$ cat config.mk
export PLATFORM = asap7
export DESIGN_NAME = dual_issue_dispatch_flat
export DESIGN_NICKNAME = d
export VERILOG_FILES = /design/src/rtl/dual_issue_dispatch_if.sv /design/src/rtl/dual_issue_dispatch.sv /design/src/flat_wrapper.sv
export SDC_FILE = /design/constraint.sdc
export NUM_CORES = 1
export LEC_CHECK = 0
export ABC_AREA = 1
export BUFFER_PORTS_ARGS = -buffer_cell BUFx3_ASAP7_75t_R
export CAP_MARGIN = 20
export CORE_AREA = 1.2 1.2 36.5 36.7
export CORNER = BC
export CTS_CLUSTER_SIZE = 24
export DETAILED_ROUTE_END_ITERATION = 8
export DIE_AREA = 0 0 37.7 37.9
export PLACE_DENSITY = 0.68
export SYNTH_ARGS = -nofsm -noshare
export SYNTH_HDL_FRONTEND = slang
export SYNTH_SLANG_ARGS = --single-unit
$ cat constraint.sdc
# times in ps, capacitances in fF
create_clock -name clk -period 807 [get_ports clk]
set_input_delay 0 -clock clk [delete_from_list [all_inputs] [get_ports clk]]
set_output_delay 0 -clock clk [all_outputs]
set_load 3 [all_outputs]
$ cat src/rtl/dual_issue_dispatch_if.sv
// Signal bundle between decoder, regfile, forwarding network, dispatch and EX.
// slave = dispatch stage, master = surrounding pipeline.
interface dual_issue_dispatch_if #(
  parameter int PAYLOAD_W = 64,
  parameter int FWD_N     = 6
);
  logic                   flush;
  logic [1:0]             in_valid;
  logic                   in_ready;
  logic [63:0]            in_pc;
  logic [2*PAYLOAD_W-1:0] in_payload;
  logic [3:0]             in_src_en;
  logic [19:0]            in_src_addr;
  logic [9:0]             in_rd;
  logic [1:0]             in_rd_we;

  logic [1:0]             reg1_read_en;
  logic [1:0]             reg2_read_en;
  logic [4:0]             reg1_read_addr1;
  logic [4:0]             reg1_read_addr2;
  logic [4:0]             reg2_read_addr1;
  logic [4:0]             reg2_read_addr2;
  logic [31:0]            reg1_read_data1;
  logic [31:0]            reg1_read_data2;
  logic [31:0]            reg2_read_data1;
  logic [31:0]            reg2_read_data2;

  logic [FWD_N-1:0]       fwd_valid;
  logic [5*FWD_N-1:0]     fwd_addr;
  logic [32*FWD_N-1:0]    fwd_data;
  logic [FWD_N-1:0]       fwd_ready;

  logic [1:0]             out_valid;
  logic                   out_ready;
  logic [63:0]            out_pc;
  logic [2*PAYLOAD_W-1:0] out_payload;
  logic [127:0]           out_src;
  logic [9:0]             out_rd;
  logic [1:0]             out_rd_we;

  modport slave (
    input  flush, in_valid, in_pc, in_payload, in_src_en, in_src_addr, in_rd, in_rd_we,
    output in_ready,
    output reg1_read_en, reg2_read_en, reg1_read_addr1, reg1_read_addr2,
           reg2_read_addr1, reg2_read_addr2,
    input  reg1_read_data1, reg1_read_data2, reg2_read_data1, reg2_read_data2,
    input  fwd_valid, fwd_addr, fwd_data, fwd_ready,
    output out_valid, out_pc, out_payload, out_src, out_rd, out_rd_we,
    input  out_ready
  );

  modport master (
    output flush, in_valid, in_pc, in_payload, in_src_en, in_src_addr, in_rd, in_rd_we,
    input  in_ready,
    input  reg1_read_en, reg2_read_en, reg1_read_addr1, reg1_read_addr2,
           reg2_read_addr1, reg2_read_addr2,
    output reg1_read_data1, reg1_read_data2, reg2_read_data1, reg2_read_data2,
    output fwd_valid, fwd_addr, fwd_data, fwd_ready,
    input  out_valid, out_pc, out_payload, out_src, out_rd, out_rd_we,
    output out_ready
  );
endinterface

$ cat src/rtl/dual_issue_dispatch.sv
// Dual-issue dispatch: buffers one decoded pair, resolves operands via regfile
// and forwarding, and issues 0/1/2 instructions in order into a registered EX port.
//
// state  | meaning
// EMPTY  | no buffered instruction
// PAIR   | freshly accepted pair in B0 (+B1 if lane1 valid)
// SINGLE | younger half of a split pair, moved into B0
module dual_issue_dispatch #(
  parameter int PAYLOAD_W = 64,
  parameter int FWD_N     = 6
) (
  input  logic               clk,
  input  logic               rst_n,
  dual_issue_dispatch_if.slave bus
);

  typedef enum logic [1:0] {ST_EMPTY, ST_PAIR, ST_SINGLE} state_t;

  typedef struct packed {
    logic [31:0]          pc;
    logic [PAYLOAD_W-1:0] payload;
    logic [1:0]           src_en;
    logic [4:0]           src_a1;
    logic [4:0]           src_a2;
    logic [4:0]           rd;
    logic                 rd_we;
  } slot_t;

  state_t state, state_nxt;
  logic   b1_v, b1_v_nxt;
  slot_t  b0, b1, lane0_in, lane1_in;
  logic   b0_v;
  logic   can_load, issue0, issue1, haz0, haz1, raw01, drain_all, accept, shift;
  logic [32:0] r0a, r0b, r1a, r1b;

  // Result bit 32 flags a load-use hazard; lowest fwd index wins.
  function automatic logic [32:0] resolve(
    input logic                  en,
    input logic [4:0]            addr,
    input logic [31:0]           rf,
    input logic [FWD_N-1:0]      fv,
    input logic [5*FWD_N-1:0]    fa,
    input logic [32*FWD_N-1:0]   fd,
    input logic [FWD_N-1:0]      fr
  );
    logic        hit;
    logic        haz;
    logic [31:0] d;
    hit = 1'b0;
    haz = 1'b0;
    d   = rf;
    if (en && addr != 5'd0) begin
      for (int i = 0; i < FWD_N; i++) begin
        if (!hit && fv[i] && fa[i*5 +: 5] == addr) begin
          hit = 1'b1;
          haz = !fr[i];
          d   = fd[i*32 +: 32];
        end
      end
    end else begin
      d = 32'h0;
    end
    return {haz, d};
  endfunction

  always_comb begin
    lane0_in.pc      = bus.in_pc[31:0];
    lane0_in.payload = bus.in_payload[PAYLOAD_W-1:0];
    lane0_in.src_en  = bus.in_src_en[1:0];
    lane0_in.src_a1  = bus.in_src_addr[4:0];
    lane0_in.src_a2  = bus.in_src_addr[9:5];
    lane0_in.rd      = bus.in_rd[4:0];
    lane0_in.rd_we   = bus.in_rd_we[0];
    lane1_in.pc      = bus.in_pc[63:32];
    lane1_in.payload = bus.in_payload[2*PAYLOAD_W-1:PAYLOAD_W];
    lane1_in.src_en  = bus.in_src_en[3:2];
    lane1_in.src_a1  = bus.in_src_addr[14:10];
    lane1_in.src_a2  = bus.in_src_addr[19:15];
    lane1_in.rd      = bus.in_rd[9:5];
    lane1_in.rd_we   = bus.in_rd_we[1];
  end

  assign b0_v = (state != ST_EMPTY);

  assign bus.reg1_read_en    = b0_v ? b0.src_en : 2'b00;
  assign bus.reg2_read_en    = b1_v ? b1.src_en : 2'b00;
  assign bus.reg1_read_addr1 = b0.src_a1;
  assign bus.reg1_read_addr2 = b0.src_a2;
  assign bus.reg2_read_addr1 = b1.src_a1;
  assign bus.reg2_read_addr2 = b1.src_a2;

  assign r0a = resolve(b0.src_en[0], b0.src_a1, bus.reg1_read_data1,
                       bus.fwd_valid, bus.fwd_addr, bus.fwd_data, bus.fwd_ready);
  assign r0b = resolve(b0.src_en[1], b0.src_a2, bus.reg1_read_data2,
                       bus.fwd_valid, bus.fwd_addr, bus.fwd_data, bus.fwd_ready);
  assign r1a = resolve(b1.src_en[0], b1.src_a1, bus.reg2_read_data1,
                       bus.fwd_valid, bus.fwd_addr, bus.fwd_data, bus.fwd_ready);
  assign r1b = resolve(b1.src_en[1], b1.src_a2, bus.reg2_read_data2,
                       bus.fwd_valid, bus.fwd_addr, bus.fwd_data, bus.fwd_ready);

  assign haz0 = r0a[32] | r0b[32];
  assign haz1 = r1a[32] | r1b[32];

  // B1 reading B0's destination must wait for B0's result on the forwarding path.
  assign raw01 = b0.rd_we && (b0.rd != 5'd0) &&
                 ((b1.src_en[0] && b1.src_a1 == b0.rd) ||
                  (b1.src_en[1] && b1.src_a2 == b0.rd));

  assign can_load  = bus.out_ready || (bus.out_valid == 2'b00);
  assign issue0    = can_load && !bus.flush && b0_v && !haz0;
  assign issue1    = issue0 && b1_v && !haz1 && !raw01;
  assign drain_all = issue0 && (!b1_v || issue1);
  assign bus.in_ready = !bus.flush && ((state == ST_EMPTY) || drain_all);
  assign accept    = bus.in_ready && (bus.in_valid != 2'b00);
  assign shift     = issue0 && b1_v && !issue1;

  always_comb begin
    state_nxt = state;
    b1_v_nxt  = b1_v;
    if (bus.flush) begin
      state_nxt = ST_EMPTY;
      b1_v_nxt  = 1'b0;
    end else if (accept) begin
      state_nxt = ST_PAIR;
      b1_v_nxt  = bus.in_valid[1];
    end else if (shift) begin
      state_nxt = ST_SINGLE;
      b1_v_nxt  = 1'b0;
    end else if (issue0) begin
      state_nxt = ST_EMPTY;
      b1_v_nxt  = 1'b0;
    end
  end

  always_ff @(posedge clk or negedge rst_n) begin
    if (!rst_n) begin
      state <= ST_EMPTY;
      b1_v  <= 1'b0;
    end else begin
      state <= state_nxt;
      b1_v  <= b1_v_nxt;
    end
  end

  always_ff @(posedge clk or negedge rst_n) begin
    if (!rst_n) begin
      b0 <= '0;
      b1 <= '0;
    end else if (!bus.flush) begin
      if (accept) begin
        b0 <= lane0_in;
        b1 <= lane1_in;
      end else if (shift) begin
        b0 <= b1;
      end
    end
  end

  always_ff @(posedge clk or negedge rst_n) begin
    if (!rst_n) begin
      bus.out_valid   <= 2'b00;
      bus.out_pc      <= '0;
      bus.out_payload <= '0;
      bus.out_src     <= '0;
      bus.out_rd      <= '0;
      bus.out_rd_we   <= '0;
    end else if (bus.flush) begin
      bus.out_valid <= 2'b00;
    end else if (can_load) begin
      bus.out_valid <= {issue1, issue0};
      if (issue0) begin
        bus.out_pc[31:0]                <= b0.pc;
        bus.out_payload[PAYLOAD_W-1:0]  <= b0.payload;
        bus.out_src[63:0]               <= {r0b[31:0], r0a[31:0]};
        bus.out_rd[4:0]                 <= b0.rd;
        bus.out_rd_we[0]                <= b0.rd_we;
      end
      if (issue1) begin
        bus.out_pc[63:32]                        <= b1.pc;
        bus.out_payload[2*PAYLOAD_W-1:PAYLOAD_W] <= b1.payload;
        bus.out_src[127:64]                      <= {r1b[31:0], r1a[31:0]};
        bus.out_rd[9:5]                          <= b1.rd;
        bus.out_rd_we[1]                         <= b1.rd_we;
      end
    end
  end

endmodule

$ cat src/flat_wrapper.sv
// flat-port wrapper written by rule: the top's interface ports become plain ports
module dual_issue_dispatch_flat 
#(
  parameter int PAYLOAD_W = 64,
  parameter int FWD_N     = 6
)
  (clk, rst_n, bus_flush, bus_in_valid, bus_in_pc, bus_in_payload, bus_in_src_en, bus_in_src_addr, bus_in_rd, bus_in_rd_we, bus_in_ready, bus_reg1_read_en, bus_reg2_read_en, bus_reg1_read_addr1, bus_reg1_read_addr2, bus_reg2_read_addr1, bus_reg2_read_addr2, bus_reg1_read_data1, bus_reg1_read_data2, bus_reg2_read_data1, bus_reg2_read_data2, bus_fwd_valid, bus_fwd_addr, bus_fwd_data, bus_fwd_ready, bus_out_valid, bus_out_pc, bus_out_payload, bus_out_src, bus_out_rd, bus_out_rd_we, bus_out_ready);
  dual_issue_dispatch_if #(.PAYLOAD_W(PAYLOAD_W), .FWD_N(FWD_N)) bus_i ();
  input  logic clk;
  input  logic rst_n;
  input wire logic [$bits(bus_i.flush)-1:0] bus_flush;
  input wire logic [$bits(bus_i.in_valid)-1:0] bus_in_valid;
  input wire logic [$bits(bus_i.in_pc)-1:0] bus_in_pc;
  input wire logic [$bits(bus_i.in_payload)-1:0] bus_in_payload;
  input wire logic [$bits(bus_i.in_src_en)-1:0] bus_in_src_en;
  input wire logic [$bits(bus_i.in_src_addr)-1:0] bus_in_src_addr;
  input wire logic [$bits(bus_i.in_rd)-1:0] bus_in_rd;
  input wire logic [$bits(bus_i.in_rd_we)-1:0] bus_in_rd_we;
  output wire logic [$bits(bus_i.in_ready)-1:0] bus_in_ready;
  output wire logic [$bits(bus_i.reg1_read_en)-1:0] bus_reg1_read_en;
  output wire logic [$bits(bus_i.reg2_read_en)-1:0] bus_reg2_read_en;
  output wire logic [$bits(bus_i.reg1_read_addr1)-1:0] bus_reg1_read_addr1;
  output wire logic [$bits(bus_i.reg1_read_addr2)-1:0] bus_reg1_read_addr2;
  output wire logic [$bits(bus_i.reg2_read_addr1)-1:0] bus_reg2_read_addr1;
  output wire logic [$bits(bus_i.reg2_read_addr2)-1:0] bus_reg2_read_addr2;
  input wire logic [$bits(bus_i.reg1_read_data1)-1:0] bus_reg1_read_data1;
  input wire logic [$bits(bus_i.reg1_read_data2)-1:0] bus_reg1_read_data2;
  input wire logic [$bits(bus_i.reg2_read_data1)-1:0] bus_reg2_read_data1;
  input wire logic [$bits(bus_i.reg2_read_data2)-1:0] bus_reg2_read_data2;
  input wire logic [$bits(bus_i.fwd_valid)-1:0] bus_fwd_valid;
  input wire logic [$bits(bus_i.fwd_addr)-1:0] bus_fwd_addr;
  input wire logic [$bits(bus_i.fwd_data)-1:0] bus_fwd_data;
  input wire logic [$bits(bus_i.fwd_ready)-1:0] bus_fwd_ready;
  output wire logic [$bits(bus_i.out_valid)-1:0] bus_out_valid;
  output wire logic [$bits(bus_i.out_pc)-1:0] bus_out_pc;
  output wire logic [$bits(bus_i.out_payload)-1:0] bus_out_payload;
  output wire logic [$bits(bus_i.out_src)-1:0] bus_out_src;
  output wire logic [$bits(bus_i.out_rd)-1:0] bus_out_rd;
  output wire logic [$bits(bus_i.out_rd_we)-1:0] bus_out_rd_we;
  input wire logic [$bits(bus_i.out_ready)-1:0] bus_out_ready;
  assign bus_i.flush = bus_flush;
  assign bus_i.in_valid = bus_in_valid;
  assign bus_i.in_pc = bus_in_pc;
  assign bus_i.in_payload = bus_in_payload;
  assign bus_i.in_src_en = bus_in_src_en;
  assign bus_i.in_src_addr = bus_in_src_addr;
  assign bus_i.in_rd = bus_in_rd;
  assign bus_i.in_rd_we = bus_in_rd_we;
  assign bus_in_ready = bus_i.in_ready;
  assign bus_reg1_read_en = bus_i.reg1_read_en;
  assign bus_reg2_read_en = bus_i.reg2_read_en;
  assign bus_reg1_read_addr1 = bus_i.reg1_read_addr1;
  assign bus_reg1_read_addr2 = bus_i.reg1_read_addr2;
  assign bus_reg2_read_addr1 = bus_i.reg2_read_addr1;
  assign bus_reg2_read_addr2 = bus_i.reg2_read_addr2;
  assign bus_i.reg1_read_data1 = bus_reg1_read_data1;
  assign bus_i.reg1_read_data2 = bus_reg1_read_data2;
  assign bus_i.reg2_read_data1 = bus_reg2_read_data1;
  assign bus_i.reg2_read_data2 = bus_reg2_read_data2;
  assign bus_i.fwd_valid = bus_fwd_valid;
  assign bus_i.fwd_addr = bus_fwd_addr;
  assign bus_i.fwd_data = bus_fwd_data;
  assign bus_i.fwd_ready = bus_fwd_ready;
  assign bus_out_valid = bus_i.out_valid;
  assign bus_out_pc = bus_i.out_pc;
  assign bus_out_payload = bus_i.out_payload;
  assign bus_out_src = bus_i.out_src;
  assign bus_out_rd = bus_i.out_rd;
  assign bus_out_rd_we = bus_i.out_rd_we;
  assign bus_i.out_ready = bus_out_ready;
  dual_issue_dispatch #(.PAYLOAD_W(PAYLOAD_W), .FWD_N(FWD_N)) u_core (.clk(clk), .rst_n(rst_n), .bus(bus_i));
endmodule
======== Yosys cells after proc, flatten, opt, wreduce, memory -nomap -nowiden ========
Cells that the tools add are included.
storage, ports and cells
  bits of input ports ..................... 596
  logic and storage cells ................. 280
  output and inout port bits .............. 359
  register bits after elaboration ......... 565
cells by class
  equality and inequality tests ........... 26
  bitwise logic cells ..................... 3
  muxes and demuxes ....................... 110
  reductions and logical operators ........ 114
operators with widths
  kind                 count
  32-bit two-way mux   28
  114-bit two-way mux  2
  5-bit equality test  26
  1-bit two-way mux    72
  1-bit logical AND    62
  1-bit logical NOT    32
  5-bit nonzero test   5
  2-bit two-way mux    8
  2-bit nonzero test   4
  3-bit AND reduction  2
  2-bit logical NOT    2
  1-bit logical OR     4
  2-bit AND reduction  2
  4-bit nonzero test   1
  1-bit bitwise OR     2
  1-bit NOT            1

======== Longest topological paths before layout ========
Gate-level depths: netlist of run 1.
  word-level depth ........................ 42
  gate-level depth with buffers ........... 22
  depth with buffers taken out ............ 18

======== Worst setup path before layout of run 1 ========
OpenSTA, ideal clock, no wires.
  kind .................................... register to register
  from .................................... register u_core.b0 (netlist bit u_core.bus.reg1_read_addr2[1])
  to ...................................... register u_core.b0[66] in the netlist's numbering
  cell stages (with the launch flop) ...... 23
  path buffers ............................ 5
  data required time ...................... 792.0 ps
  arrival ................................. 350.4 ps
  period minus slack after synthesis ...... 365.4 ps
  setup slack ............................. 441.6 ps
  setup time .............................. 15.0 ps
  cells stage by stage .................... DFFASRHQNx1 BUFx3 XOR2x2 NAND3x1 NOR2x2 NOR2x2 NAND2x1 NOR2x1 BUFx3 NAND2x2 NOR2x1 NOR2x1 AOI21x1 INVx1 NAND2x2 OAI21x1 NAND2x1 OAI21x1 BUFx6f BUFx6f BUFx6f NOR2x1 AOI21x1
on the way
  longest elaborated chain between the ends .. 42
  elaborated cells between the ends (all ways) .. 57
  classes of those cells .................. 6 x eq/ne; 18 x mux; 1 x bitwise; 32 x reduce/logical
ends and longest elaborated chain
  element                          RTL line                    text
  start: declaration               dual_issue_dispatch.sv:31   slot_t b0, b1, lane0_in, lane1_in;
  start signal: assignment         dual_issue_dispatch.sv:151  b0 <= lane0_in;
  5-bit equality test              dual_issue_dispatch.sv:54   if (!hit && fv[i] && fa[i*5 +: 5] == addr) begin
  1-bit logical AND                dual_issue_dispatch.sv:54
  1-bit two-way mux                dual_issue_dispatch.sv:54
  1-bit two-way mux                dual_issue_dispatch.sv:52   if (en && addr != 5'd0) begin
  1-bit logical NOT                dual_issue_dispatch.sv:54
  1-bit logical AND (2 in series)  dual_issue_dispatch.sv:54
  1-bit two-way mux                dual_issue_dispatch.sv:54
  1-bit two-way mux                dual_issue_dispatch.sv:52
  [... 24 more ...]                n/a
  1-bit logical AND (2 in series)  dual_issue_dispatch.sv:111  assign issue1 = issue0 && b1_v && !haz1 && !raw01;
  1-bit logical OR                 dual_issue_dispatch.sv:112  assign drain_all = issue0 && (!b1_v || issue1);
  1-bit logical AND                dual_issue_dispatch.sv:112
  1-bit logical OR                 dual_issue_dispatch.sv:113  assign bus.in_ready = !bus.flush && ((state == ST_EMPTY) || drain_all);
  1-bit logical AND                dual_issue_dispatch.sv:113
  1-bit logical AND                dual_issue_dispatch.sv:114  assign accept = bus.in_ready && (bus.in_valid != 2'b00);
  2-bit nonzero test (no line)     n/a
  2-bit AND reduction (no line)    n/a
Mark *: on every way between the ends. The rest lies on a longest branch, timed or not. The select of a mux whose other input is x is not followed.
A chain may end at the register's enable or synchronous reset.

======== Final worst setup path of run 1 ========
  from .................................... register u_core.b0 (netlist bit u_core.bus.reg1_read_addr2[3])
  to ...................................... register u_core.bus.out_payload[27] (netlist name)
on the way
  longest elaborated chain between the ends .. 33
  elaborated cells between the ends (all ways) .. 45
  classes of those cells .................. 6 x eq/ne; 17 x mux; 1 x bitwise; 21 x reduce/logical
ends and longest elaborated chain
  element                            RTL line                    text
  5-bit equality test                dual_issue_dispatch.sv:54
  1-bit logical AND                  dual_issue_dispatch.sv:54
  1-bit two-way mux                  dual_issue_dispatch.sv:54
  1-bit two-way mux                  dual_issue_dispatch.sv:52
  1-bit logical NOT                  dual_issue_dispatch.sv:54
  1-bit logical AND (2 in series)    dual_issue_dispatch.sv:54
  1-bit two-way mux                  dual_issue_dispatch.sv:54
  1-bit two-way mux                  dual_issue_dispatch.sv:52
  [... 15 more ...]                  n/a
  1-bit logical NOT                  dual_issue_dispatch.sv:54
  1-bit logical AND (2 in series)    dual_issue_dispatch.sv:54
  1-bit two-way mux                  dual_issue_dispatch.sv:54
  1-bit two-way mux (*)              dual_issue_dispatch.sv:52
  1-bit bitwise OR (*)               dual_issue_dispatch.sv:101  assign haz0 = r0a[32] | r0b[32];
  1-bit logical NOT (*)              dual_issue_dispatch.sv:110  assign issue0 = can_load && !bus.flush && b0_v && !haz0;
  1-bit logical AND (*)              dual_issue_dispatch.sv:110
  3-bit AND reduction (no line) (*)  n/a
Marks and branches as above.

==> results of run 1 <==
[power by group through the flow]
stage / sequential, mW / combinational (mW) / clock (mW)
after CTS: 1.88 / 3.16 / 0.836
after detailed placement: 1.90 / 2.80 / 0
after global placement: 1.89 / 2.79 / 0
after global routing: 1.91 / 3.63 / 0.866
final: 1.90 / 3.54 / 0.844
after floorplan: 1.82 / 1.95 / 0
[sequential cells by signal, summed over array words and instances, names as in the netlist]
signal and flops:
u_core.b0 104, u_core.b1 104, u_core.b1_v 1, u_core.bus.out_payload 128
u_core.bus.out_pc 64, u_core.bus.out_rd 10, u_core.bus.out_rd_we 2, u_core.bus.out_src 128
u_core.bus.out_valid 2, u_core.bus.reg1_read_addr1 5, u_core.bus.reg1_read_addr2 5, u_core.bus.reg2_read_addr1 5
u_core.bus.reg2_read_addr2 5, u_core.state 2
[stage by stage]
| step | cell area, sq um | hold WS [ps] | setup slack [ps] | utilization [%] | instances |
|---|---|---|---|---|---|
| 2_1_floorplan | 568.3 | -16.90 | 441.6 | - | 4837 |
| 3_3_place_gp | 642.0 | 13.22 | 185.8 | 51.95 | 5834 |
| 3_5_place_dp | 642.2 | 13.38 | 180.4 | 51.97 | 5835 |
| 4_1_cts | 742.3 | -55.91 | 162.4 | 60.07 | 7070 |
| 5_1_grt | 831.6 | -1.423 | 129.5 | 67.29 | 8284 |
| 6_report | 831.6 | 3.420 | 131.8 | 67.29 | 8284 |
[worst paths after layout]
path	start	depth (start not counted)	slack, ps	end
setup reg to reg	u_core.bus.reg1_read_addr2[3]	19	132	u_core.bus.out_payload[27]
max in group asynchronous	rst_n	8	663	u_core.b1[89]
hold / removal	bus_fwd_data[50]	9	3	u_core.bus.out_src[82]
min in group asynchronous	rst_n	7	15	u_core.bus.out_src[36]
setup / recovery	u_core.bus.reg1_read_addr2[3]	19	132	u_core.bus.out_payload[27]
hold reg to reg	u_core.state[1]	1	38	u_core.state[1]
[synthesized netlist by cell type (all sizes together) (12+ instances only)]
master | instances | area share, %
OAI21 | 190 | 4.1
AO21 | 688 | 11
NOR3 | 12 | 0.35
AO32 | 115 | 2.5
OAI22 | 178 | 4.8
OA21 | 120 | 2.3
XNOR2 | 42 | 1.2
INV | 745 | 6.0
AO22 | 61 | 1.5
AOI21 | 136 | 2.9
BUF | 340 | 4.8
NAND3 | 25 | 0.74
NAND2 | 323 | 5.2
OR2 | 18 | 0.29
AO221 | 19 | 0.51
DFFASRHQN | 565 | 39
NOR2 | 324 | 5.2
AND2 | 122 | 2.0
XOR2 | 58 | 1.7
AND3 | 142 | 2.3
[worst max-delay path, cell delays in order (launching register included)]
cell and delay, ps:
DFFASRHQNx1 66, XOR2x2 35, NAND3x1 10, NOR2x2 40, NOR2x2 22, NAND2x1 17, NOR2x1 9, BUFx3 31
NAND2x1 16, BUFx3 37, NOR2x1 15, NOR2x1 11, AOI21x1 15, INVx1 15, NAND2x2 12, BUFx6f 19
BUFx16f 36, BUFx6f 48, NOR2x1 23, AO21x1 16
[cell families after synthesis]
logic type,Yosys count,synth area share [%]
buffers and inverters,1085,10.80
other,1,0.008045
AOI/OAI and AO/OA,1533,30.32
and+or+nand+nor,989,16.53
xor gates and xnor gates,100,2.950
DFF,565,39.39
[area by class of cell]
type,count,area (sq um)
Timing Repair Buffer,3406,265.2
Fill cell,5534,404.2
Multi-Input combinational cell,2622,271.2
Clock inverter,10,1.968
Sequential cell,565,214.2
Tap cell,326,9.506
Tie cell,565,24.71
Clock buffer,45,12.00
Inverter,745,32.78
[per-layer routing]
| metal | GRT usage [%] | part of all wire [%] | up-vias |
|---|---|---|---|
| M7 | 0 | 0.086 | - |
| M1 | - | - | 20810 |
| M4 | 7.832 | 19 | 1407 |
| M3 | 34.09 | 47 | 8004 |
| M5 | 6.727 | 7.4 | 76 |
| M6 | 0.09437 | 0.27 | 12 |
| M2 | 36.13 | 26 | 31610 |
==> summary.txt, run 1 <==
Run status
  • Status: finished with violations
  • Failing checks: slew limit

Floorplanning
  • Initial core utilization: 43.99%
  • Die Ht: 37.90 microns
  • Core area: 0.001236 sq mm
  • Die footprint: 0.001429 sq mm
  • IO Count: 955
  • Die span in x: 37.70 microns
  • Num rows: 130

Detailed routing
  • M2 WL: 6308 microns
  • 1st-iter DRT viols: 1,788
  • WL per Instance: 2.940 microns
  • Final WL: 24,350 microns
  • Vias per cell: 7.475
  • WL M3: 11,550 microns
  • Routed via count: 61,920
  • Routed wl M4: 4591 microns
  • Routed Antenna Nets: 0
  • First-pass iteration count of the detailed router: 5
  • # DRC: 0

Timing
  • Finish-stage setup viols: 0
  • RSZ-0062 raised after global routing: no
  • Final-report hold violation count: 0
  • Actual slew at the worst max-slew pin: 339.4 ps
  • Tcrit/Tclk final: 83.67%
  • Final total negative setup slack: 0 ps
  • Slew Limit Fails: 49
  • Final worst path period need: 675.2 ps
  • Worst slew margin: -6.057%
  • Worst Skew: 10.63 ps
  • Peak Freq: 1481 MHz

Clocking
  • Clock-pin slew on the worst setup and hold paths: 16 ps
  • CTS H-Tree Depth: 1
  • Deepest clock path buffer count: 3
  • Hold buffers post-CTS: 1,180
  • Clk sinks: 565
  • Clk Latency, worst-skew pair: 84 ps
  • Setup bufs post-CTS: 0
  • Num CTS Buffers: 31
  • Root Driver: BUFx8
  • CTS tree: done

Power
  • Power Dens Cells: 7557 mW/mm^2
  • Seq pwr share: 30.2%
  • Total Power: 6.284 mW
  • Sw Ratio: 39.30%
  • Sw power: 2.470 mW
  • Clock network power share: 13.4%
  • Lkg Pwr: 448.8 nW
  • Comb power frac: 56.3%
  • Power Internal: 3.814 mW
  • Worst VDD drop: 0.002887 V

Place
  • GP Congestion: 0.6696
  • Port buffer count: 954
  • Final HPWL DP: 14,960 microns

Yosys
  • Mapped Cells: 4,273
  • Post-synthesis sequential area ratio: 39.39%
  • Syn_area_per_cell: 0.1272 sq um
  • Ys flop type: DFFASRHQNx1
  • Post-synth ARST share: 100.0%
  • #FFs+latches synth: 565
  • Synthesis Warnings: 1
  • Post-synthesis cell type count: 39
  • Mapped cell area: 543.7 sq um

Finish
  • Commonest non-fill, non-tap cell in the layout: BUFx2
  • Ant diodes: 0
  • P&R area growth vs syn: 52.95%
  • Commonest cells after routing, fill and taps aside: BUFx2 (2,393), BUFx3 (993), INVx1 (737)
  • NumNets Final: 8,532
  • Share of layout cells above drive strength 1: 48.38%

Setup path
  • Worst Path Max Fanout: 90
  • Crit path kind: flip-flop to flip-flop
  • Crit path DAT: 739 ps
  • Req. time, crit path: 871 ps
  • Setup crit end kind: flip-flop
  • CP Launch Type: flip-flop

Global routing
  • First-pass GRT wire length: 30,170 microns
  • Largest net degree at the start of global routing: 142
  • Total gr overflow: 0
  • GRT Util Overall: 17.23%
  • Vias in the first global route: 47,720

Hold path
  • Hold crit path type: input port to flip-flop

Run
  • Max Cap Viol: 0
Power figures use the tool's default switching activity.
==> run 2, diff against run 1 <==
Settings changed: ABC_AREA 1 to 0, CORE_AREA 1.2 1.2 36.5 36.7 to 1.2 1.2 37.1 37.3, DIE_AREA 0 0 37.7 37.9 to 0 0 38.3 38.5, PLACE_DENSITY 0.68 to 0.7.
Clock period 807 ps to 570 ps, I/O delays scaled along.
==> run 2 against run 1 <==
  * Critical path type unchanged
  * The flow now finishes without violations
  * Flip-flop and latch count did not move
  * Critical path depth is 7 lower
  * Sequential power increased by 55%
  * First-iteration DRC count rose by 15%
  * Largest cell class unchanged
  * Global-route usage is 1.4 points higher
  * Largest power group unchanged
  * Die area grew 3.2%
  * Final cell count decreased by 7.1%
  * Clock skew up 4.9 ps
==> summary.txt, run 2 <==
Run status
  • Status: completed (was finished with violations)

Detailed routing
  • WL per Instance: 3.278 microns (was 2.940 microns)
  • Routed via count: 62,250 (was 61,920)
  • 1st-iter DRT viols: 2,065 (was 1,788)
  • # DRC: 0 (unchanged)
  • Vias per cell: 8.091 (was 7.475)
  • First-pass iteration count of the detailed router: 5 (unchanged)
  • Routed Antenna Nets: 0 (unchanged)
  • Final WL: 25,220 microns (was 24,350 microns)

Setup path
  • Worst path slowest cell: DFFASRHQNx1 (unchanged)
  • RR Endpoint: u_core.b1[73] (was u_core.bus.out_payload[27])
  • Worst Path Max Fanout: 126 (was 90)
  • Crit-path cells: INVx1 -> OA222x2 -> NAND2x2 -> AND4x2 -> AO32x1 -> OAI21x1 -> OA211x2 -> BUFx6f -> OA211x2 -> BUFx2 -> AO21x1 -> BUFx2 (was XOR2x2 -> NAND3x1 -> NOR2x2 -> NOR2x2 -> NAND2x1 -> NOR2x1 -> BUFx3 -> NAND2x1 -> BUFx3 -> NOR2x1 -> NOR2x1 -> AOI21x1 -> INVx1 -> NAND2x2 -> BUFx6f -> BUFx16f -> BUFx6f -> NOR2x1 -> AO21x1)
  • Crit path DAT: 635 ps (was 739 ps)
  • Setup crit end kind: flip-flop (unchanged)
  • CP Launch Type: flip-flop (unchanged)
  • Crit path kind: flip-flop to flip-flop (unchanged)
  • Max incr delay on CP: 69 ps (was 66 ps)
  • Req. time, crit path: 646 ps (was 871 ps)
  • FF-to-FF setup slack: 11 ps (was 132 ps)
  • Reg2Reg Launch Point: u_core.bus.reg1_read_addr1[1] (was u_core.bus.reg1_read_addr2[3])
  • Worst-case reg-to-reg path depth: 12 (was 19)

Floorplanning
  • IO Count: 955 (unchanged)
  • Die span in x: 38.30 microns (was 37.70 microns)
  • Die footprint: 0.001475 sq mm (was 0.001429 sq mm)
  • Initial core utilization: 43.72% (was 43.99%)
  • Die Ht: 38.50 microns (was 37.90 microns)
  • Core area: 0.001288 sq mm (was 0.001236 sq mm)
  • Num rows: 133 (was 130)

Finish
  • Commonest non-fill, non-tap cell in the layout: BUFx2 (unchanged)
  • Layout Utilization: 62.47% (was 67.29%)
  • Top Registers: u_core.bus.out_payload: 128 flops, u_core.bus.out_src: 128 flops (unchanged)
  • Share of layout cells above drive strength 1: 55.78% (was 48.38%)
  • Fill cells: 6,331 (was 5,534)
  • Ant diodes: 0 (unchanged)
  • Commonest cells after routing, fill and taps aside: BUFx2 (1,838), BUFx3 (1,010), INVx1 (643) (was BUFx2 (2,393), BUFx3 (993), INVx1 (737))
  • NumNets Final: 7,935 (was 8,532)
  • P&R area growth vs syn: 42.89% (was 52.95%)
  • Final cell count without fillers: 7,694 (was 8,284)

Timing
  • Worst Skew: 15.58 ps (was 10.63 ps)
  • Final worst path period need: 559.3 ps (was 675.2 ps)
  • Final total negative setup slack: 0 ps (unchanged)
  • Slew Limit Fails: 0 (was 49)
  • Worst slew margin: 9.831% (was -6.057%)
  • Finish-stage setup viols: 0 (unchanged)
  • Actual slew at the worst max-slew pin: 288.5 ps (was 339.4 ps)
  • Final-report hold violation count: 0 (unchanged)
  • Peak Freq: 1788 MHz (was 1481 MHz)
  • Tcrit/Tclk final: 98.12% (was 83.67%)
  • RSZ-0062 raised after global routing: no (unchanged)

Yosys
  • Post-synthesis sequential area ratio: 38.05% (was 39.39%)
  • #FFs+latches synth: 565 (unchanged)
  • Synth cell count leaders: INVx1 (643), DFFASRHQNx1 (565), AO21x1 (411) (was INVx1 (738), AO21x1 (688), DFFASRHQNx1 (565))
  • Post-synth ARST share: 100.0% (unchanged)
  • Synth top area share: 38.05% (was 39.39%)
  • Mapped cell area: 562.9 sq um (was 543.7 sq um)
  • Ys flop type: DFFASRHQNx1 (unchanged)
  • Syn_area_per_cell: 0.1304 sq um (was 0.1272 sq um)
  • Mapped Cells: 4,317 (was 4,273)
  • Top-count cell post-synth: INVx1 (unchanged)
  • Post-synthesis cell type count: 45 (was 39)
  • Synth area leaders: DFFASRHQNx1 (38%), OA211x2 (7.9%), OA21x2 (7.1%) (was DFFASRHQNx1 (39%), AO21x1 (11%), INVx1 (5.9%))
  • Post-synth top area cell: DFFASRHQNx1 (unchanged)
  • Synthesis Warnings: 1 (unchanged)

Clocking
  • Deepest clock path buffer count: 3 (unchanged)
  • Clk Latency, worst-skew pair: 88 ps (was 84 ps)
  • Hold buffers post-CTS: 1,172 (was 1,180)
  • CTS tree: done (unchanged)
  • Clk sinks: 565 (unchanged)
  • Setup bufs post-CTS: 0 (unchanged)
  • Num CTS Buffers: 31 (unchanged)
  • CTS H-Tree Depth: 1 (unchanged)
  • Clock-pin slew on the worst setup and hold paths: 17 ps (was 16 ps)
  • Root Driver: BUFx8 (unchanged)

Global routing
  • GRT Util Overall: 18.62% (was 17.23%)
  • M2 GRT Util: 39.37% (was 36.13%)
  • GR peak layer: M2 (unchanged)
  • Vias in the first global route: 49,870 (was 47,720)
  • GR Util M4: 11.07% (was 7.832%)
  • Total gr overflow: 0 (unchanged)
  • First-pass GRT wire length: 33,380 microns (was 30,170 microns)
  • Largest net degree at the start of global routing: 188 (was 142)
  • GR Layer Usage M3: 34.33% (was 34.09%)

Hold path
  • Hold Crit Depth: 9 (unchanged)
  • Min-delay src: bus_fwd_data[105] (was bus_fwd_data[50])
  • Hold crit path type: input port to flip-flop (unchanged)
  • WHS Endpoint: u_core.bus.out_src[9] (was u_core.bus.out_src[82])

Place
  • Placed cell count: 5,801 (was 5,835)
  • Final HPWL DP: 16,800 microns (was 14,960 microns)
  • GP Congestion: 0.6632 (was 0.6696)
  • Port buffer count: 954 (unchanged)

Power
  • Power Dens Cells: 13,050 mW/mm^2 (was 7557 mW/mm^2)
  • Worst VDD drop: 0.004793 V (was 0.002887 V)
  • Lkg Pwr: 441.9 nW (was 448.8 nW)

Run
  • Max Cap Viol: 0 (unchanged)
run 2: cell families (layout without fill, tap and decap cells):
kind of cell	after synthesis	after routing	share of synthesized area, %
AOI/OAI and AO/OA	1634	1634	32.69
xor gates and xnor gates	100	100	2.849
buffers and inverters	1099	3579	11.13
DFF	565	565	38.05
other	1	565	0.007770
and+or+nand+nor	918	918	15.27
run 2: critical path: cells and delay by family, from the launching register on:
| family | cells | cell delay [ps] |
|---|---|---|
| simple gates | 2 | 95 |
| buf+inv | 4 | 73 |
| flops | 1 | 69 |
| compound gates | 6 | 216 |
run 2: metrics by stage:
step                total power, mW  hold slack (ps)  cell area [sq um]  setup slack [ps]
floorplan                     6.857           -16.90              587.6             225.2
global placement              8.226            5.687              656.5             94.76
detailed placement            8.259            6.426              656.5             91.63
CTS                           10.05           -50.90              755.1             43.83
global route                  10.71           -1.324              804.4             13.55
finish                        10.50           0.7935              804.4             10.70
run 2: how the worst max path moves through the flow:
stage / startpoint / end / slack (ps) / cells after the start
floorplan: u_core.bus.reg2_read_addr1[1] / u_core.bus.out_pc[58] / 225 / 13
global placement: u_core.bus.reg1_read_addr1[0] / u_core.b1[106] / 95 / 10
detailed placement: u_core.bus.reg1_read_addr1[0] / u_core.b1[22] / 92 / 10
CTS: u_core.bus.reg1_read_addr1[1] / bus_in_ready / 44 / 10
global route: u_core.bus.reg1_read_addr1[1] / u_core.b1[73] / 14 / 12
finish: u_core.bus.reg1_read_addr1[1] / u_core.b1[73] / 11 / 12
run 2: power breakdown:
group	internal [mW]	switching, mW	leakage, nW
clock	0.590	0.584	12.3
sequential	2.50	0.452	64.9
combinational	3.28	3.10	365
run 2: final cells by class:
cell class	count	area [sq um]	share of cell area, %
inverters	643	28.12	3.496
repair buffers	2881	228.1	28.36
well taps	333	9.710	1.207
clock inverters	12	1.604	0.1994
multi-input cells	2652	286.5	35.62
flip-flops and latches	565	214.2	26.63
tie cells	565	24.71	3.072
clock buffers	43	11.43	1.421
run 2: metal layers:
layer / share of wire (%) / wire length, microns
M7: 0.20 / 50
M6: 0.34 / 87
M5: 6.5 / 1629
M4: 21 / 5360
M3: 45 / 11350
M2: 27 / 6749
==> run 3, diff against run 2 <==
Settings changed: CTS_BUF_LIST set to BUFx8_ASAP7_75t_R.
==> run 3 against run 2 <==
  * The run now ends with slew limit, setup timing unresolved
  * Largest power group unchanged
  * Sequential share of layout area increased by 0.87 points
  * Hold slack improved by 2.1 ps
  * Combinational power decreased by 3.1%
  * Non-clock buffer count decreased by 407
  * Flip-flop and latch count unchanged
  * First-iteration DRC count decreased by 12%
==> summary.txt, run 3 (same netlist as run 2, synthesis figures left out) <==
Run status
  • Status: finished with violations (was completed)
  • Failing checks: slew limit, setup timing

Place
  • Port buffer count: 954 (unchanged)
  • GP Congestion: 0.6632 (unchanged)
  • Final HPWL DP: 16,800 microns (unchanged)
  • Place WS: 91.63 ps (unchanged)

Timing
  • Final WS setup: -11.57 ps (was 10.70 ps)
  • Tcrit/Tclk final: 102.0% (was 98.12%)
  • Actual slew at the worst max-slew pin: 352.3 ps (was 288.5 ps)
  • Worst Skew: 6.868 ps (was 15.58 ps)
  • Slew Limit Fails: 82 (was 0)
  • Worst slew margin: -10.10% (was 9.831%)
  • Peak Freq: 1719 MHz (was 1788 MHz)
  • Final-report hold violation count: 0 (unchanged)
  • Finish-stage setup viols: 33 (was 0)
  • Final worst path period need: 581.6 ps (was 559.3 ps)

Run
  • Max Cap Viol: 0 (unchanged)

Power
  • Lkg Pwr: 424.4 nW (was 441.9 nW)
  • Comb power frac: 59.2% (was 60.7%)
  • Worst VDD drop: 0.003980 V (was 0.004793 V)
  • Clock network power share: 12.5% (was 11.2%)
  • Power Internal: 6.364 mW (was 6.366 mW)
  • Seq pwr share: 28.3% (was 28.1%)
  • Sw Ratio: 39.03% (was 39.37%)
  • Power Dens Cells: 13,400 mW/mm^2 (was 13,050 mW/mm^2)
  • Sw power: 4.075 mW (was 4.135 mW)

Global routing
  • First-pass GRT wire length: 33,570 microns (was 33,380 microns)
  • Vias in the first global route: 50,210 (was 49,870)
  • Largest net degree at the start of global routing: 188 (unchanged)
  • GRT Util Overall: 18.80% (was 18.62%)
  • Total gr overflow: 0 (unchanged)

Clocking
  • Clk Latency, worst-skew pair: 73 ps (was 88 ps)
  • CTS tree: done (unchanged)
  • Clock-pin slew on the worst setup and hold paths: 12 ps (was 17 ps)
  • CTS H-Tree Depth: 3 (was 1)
  • Root Driver: BUFx8 (unchanged)
  • Deepest clock path buffer count: 3 (unchanged)
  • Num CTS Buffers: 71 (was 31)
  • Clk sinks: 565 (unchanged)
  • Setup bufs post-CTS: 0 (unchanged)

Setup path
  • Crit path buffers/inverters: 4 (unchanged)
  • CP Launch Type: flip-flop (unchanged)
  • Worst path slowest cell: OA211x2 (was DFFASRHQNx1)
  • Crit path kind: flip-flop to flip-flop (unchanged)
  • Crit-path leading delay family: compound AO/OA/AOI/OAI gates (unchanged)
  • Max incr delay on CP: 70 ps (was 69 ps)
  • Setup crit end kind: flip-flop (unchanged)
  • Worst Path Max Fanout: 126 (unchanged)
  • Req. time, crit path: 639 ps (was 646 ps)
  • Crit-path cells: INVx1 -> OA222x2 -> NAND2x2 -> AND4x2 -> AO32x1 -> OAI21x1 -> OA211x2 -> BUFx6f -> OA211x2 -> BUFx2 -> AO21x1 -> BUFx2 (unchanged)
  • Crit path DAT: 650 ps (was 635 ps)

Finish
  • Commonest non-fill, non-tap cell in the layout: BUFx2 (unchanged)
  • Layout Utilization: 60.49% (was 62.47%)
  • NumNets Final: 7,568 (was 7,935)
  • Ant diodes: 0 (unchanged)
  • Share of layout cells above drive strength 1: 53.33% (was 55.78%)
  • P&R area growth vs syn: 38.36% (was 42.89%)
  • Commonest cells after routing, fill and taps aside: BUFx2 (1,428), BUFx3 (1,010), INVx1 (665) (was BUFx2 (1,838), BUFx3 (1,010), INVx1 (643))
  • Top Registers: u_core.bus.out_payload: 128 flops, u_core.bus.out_src: 128 flops (unchanged)

Floorplanning
  • Die span in x: 38.30 microns (unchanged)
  • Initial core utilization: 43.72% (unchanged)
  • Core area: 0.001288 sq mm (unchanged)
  • Die Ht: 38.50 microns (unchanged)
  • Die footprint: 0.001475 sq mm (unchanged)
  • Num rows: 133 (unchanged)
  • IO Count: 955 (unchanged)

Detailed routing
  • WL M3: 10,770 microns (was 11,350 microns)
  • First-pass iteration count of the detailed router: 7 (was 5)
  • Vias per cell: 8.189 (was 8.091)
  • Routed wl M4: 5226 microns (was 5360 microns)
  • M2 WL: 6774 microns (was 6749 microns)
  • # DRC: 0 (unchanged)
  • Final WL: 24,550 microns (was 25,220 microns)
  • Routed Antenna Nets: 0 (unchanged)
  • Routed via count: 60,230 (was 62,250)
  • 1st-iter DRT viols: 1,822 (was 2,065)
  • WL per Instance: 3.338 microns (was 3.278 microns)

Hold path
  • Hold crit path type: input port to flip-flop (unchanged)
-- run 3: changes by cell type in the layout (fill, tap and decap cells not counted), sizes merged --
cell	change
INV	+25
CKINVDC	-1
BUF	-363
-- run 3: final timing paths --
| kind | start | to | slack (ps) | cells past startpoint |
|---|---|---|---|---|
| setup / recovery | u_core.bus.reg1_read_addr1[0] | u_core.bus.reg2_read_addr1[1] | -12 | 12 |
| hold / removal | bus_in_payload[18] | u_core.b0[36] | 3 | 6 |
| hold reg to reg | u_core.bus.out_src[61] | u_core.bus.out_src[61] | 39 | 1 |
| setup reg to reg | u_core.bus.reg1_read_addr1[0] | u_core.bus.reg2_read_addr1[1] | -12 | 12 |
| max in group asynchronous | rst_n | u_core.b0[85] | 425 | 8 |
| min in group asynchronous | rst_n | u_core.bus.out_src[28] | 17 | 7 |
-- run 3: worst register-to-register path: stages (launching register included) --
cell and delay [ps]:
DFFASRHQNx1 69, INVx1 21, OA222x2 55, NAND2x2 62, AND4x2 42, AO32x1 24, OAI21x1 18, OA211x2 45
BUFx6f 21, OA211x2 176, BUFx2 16, AO21x1 15, BUFx2 14
-- run 3: timing repair --
action	4_1_cts	5_1_grt
endpoints found under the setup margin	0	23
hold endpoints to repair	509	106
hold buffers	1189	240
-- run 3: metal layers --
| metal | up-vias | track usage, % | part of all wire, % |
|---|---|---|---|
| M7 | - | 0.4248 | 0.27 |
| M6 | 18 | 0.3529 | 0.33 |
| M5 | 61 | 7.239 | 6.6 |
| M4 | 1146 | 11.14 | 21 |
| M3 | 7580 | 34.65 | 44 |
| M2 | 31480 | 39.81 | 28 |
| M1 | 19950 | - | - |
-- run 3: power groups by stage --
stage / logic [mW] / clock network [mW] / registers (mW)
floorplan: 4.03 / 0 / 2.82
global placement: 5.27 / 0 / 2.96
detailed placement: 5.29 / 0 / 2.97
CTS: 5.95 / 1.30 / 2.94
global route: 6.33 / 1.35 / 2.98
finish: 6.18 / 1.31 / 2.95
-- run 3: cell type report --
class,instances,area [sq um]
inverters,643,28.12
clock buffers,87,15.22
clock inverters,36,2.231
repair buffers,2474,198.2
tie cells,565,24.71
multi-input cells,2652,286.5
well taps,333,9.710
flip-flops and latches,565,214.2
fillers,6595,508.7
-- run 3: through the flow --
stage          setup TNS, ps  instances  cell area, sq um  hold slack, ps  power (mW)
3_3_place_gp               0       5801             656.5           5.687       8.226
2_1_floorplan              0       4881             587.6          -16.90       6.857
6_report              -266.6       7355             778.9           2.904       10.44
4_1_cts                    0       7113             760.7          -38.67       10.18
3_5_place_dp               0       5801             656.5           6.426       8.259
5_1_grt               -5.818       7355             778.9        -0.08203       10.66
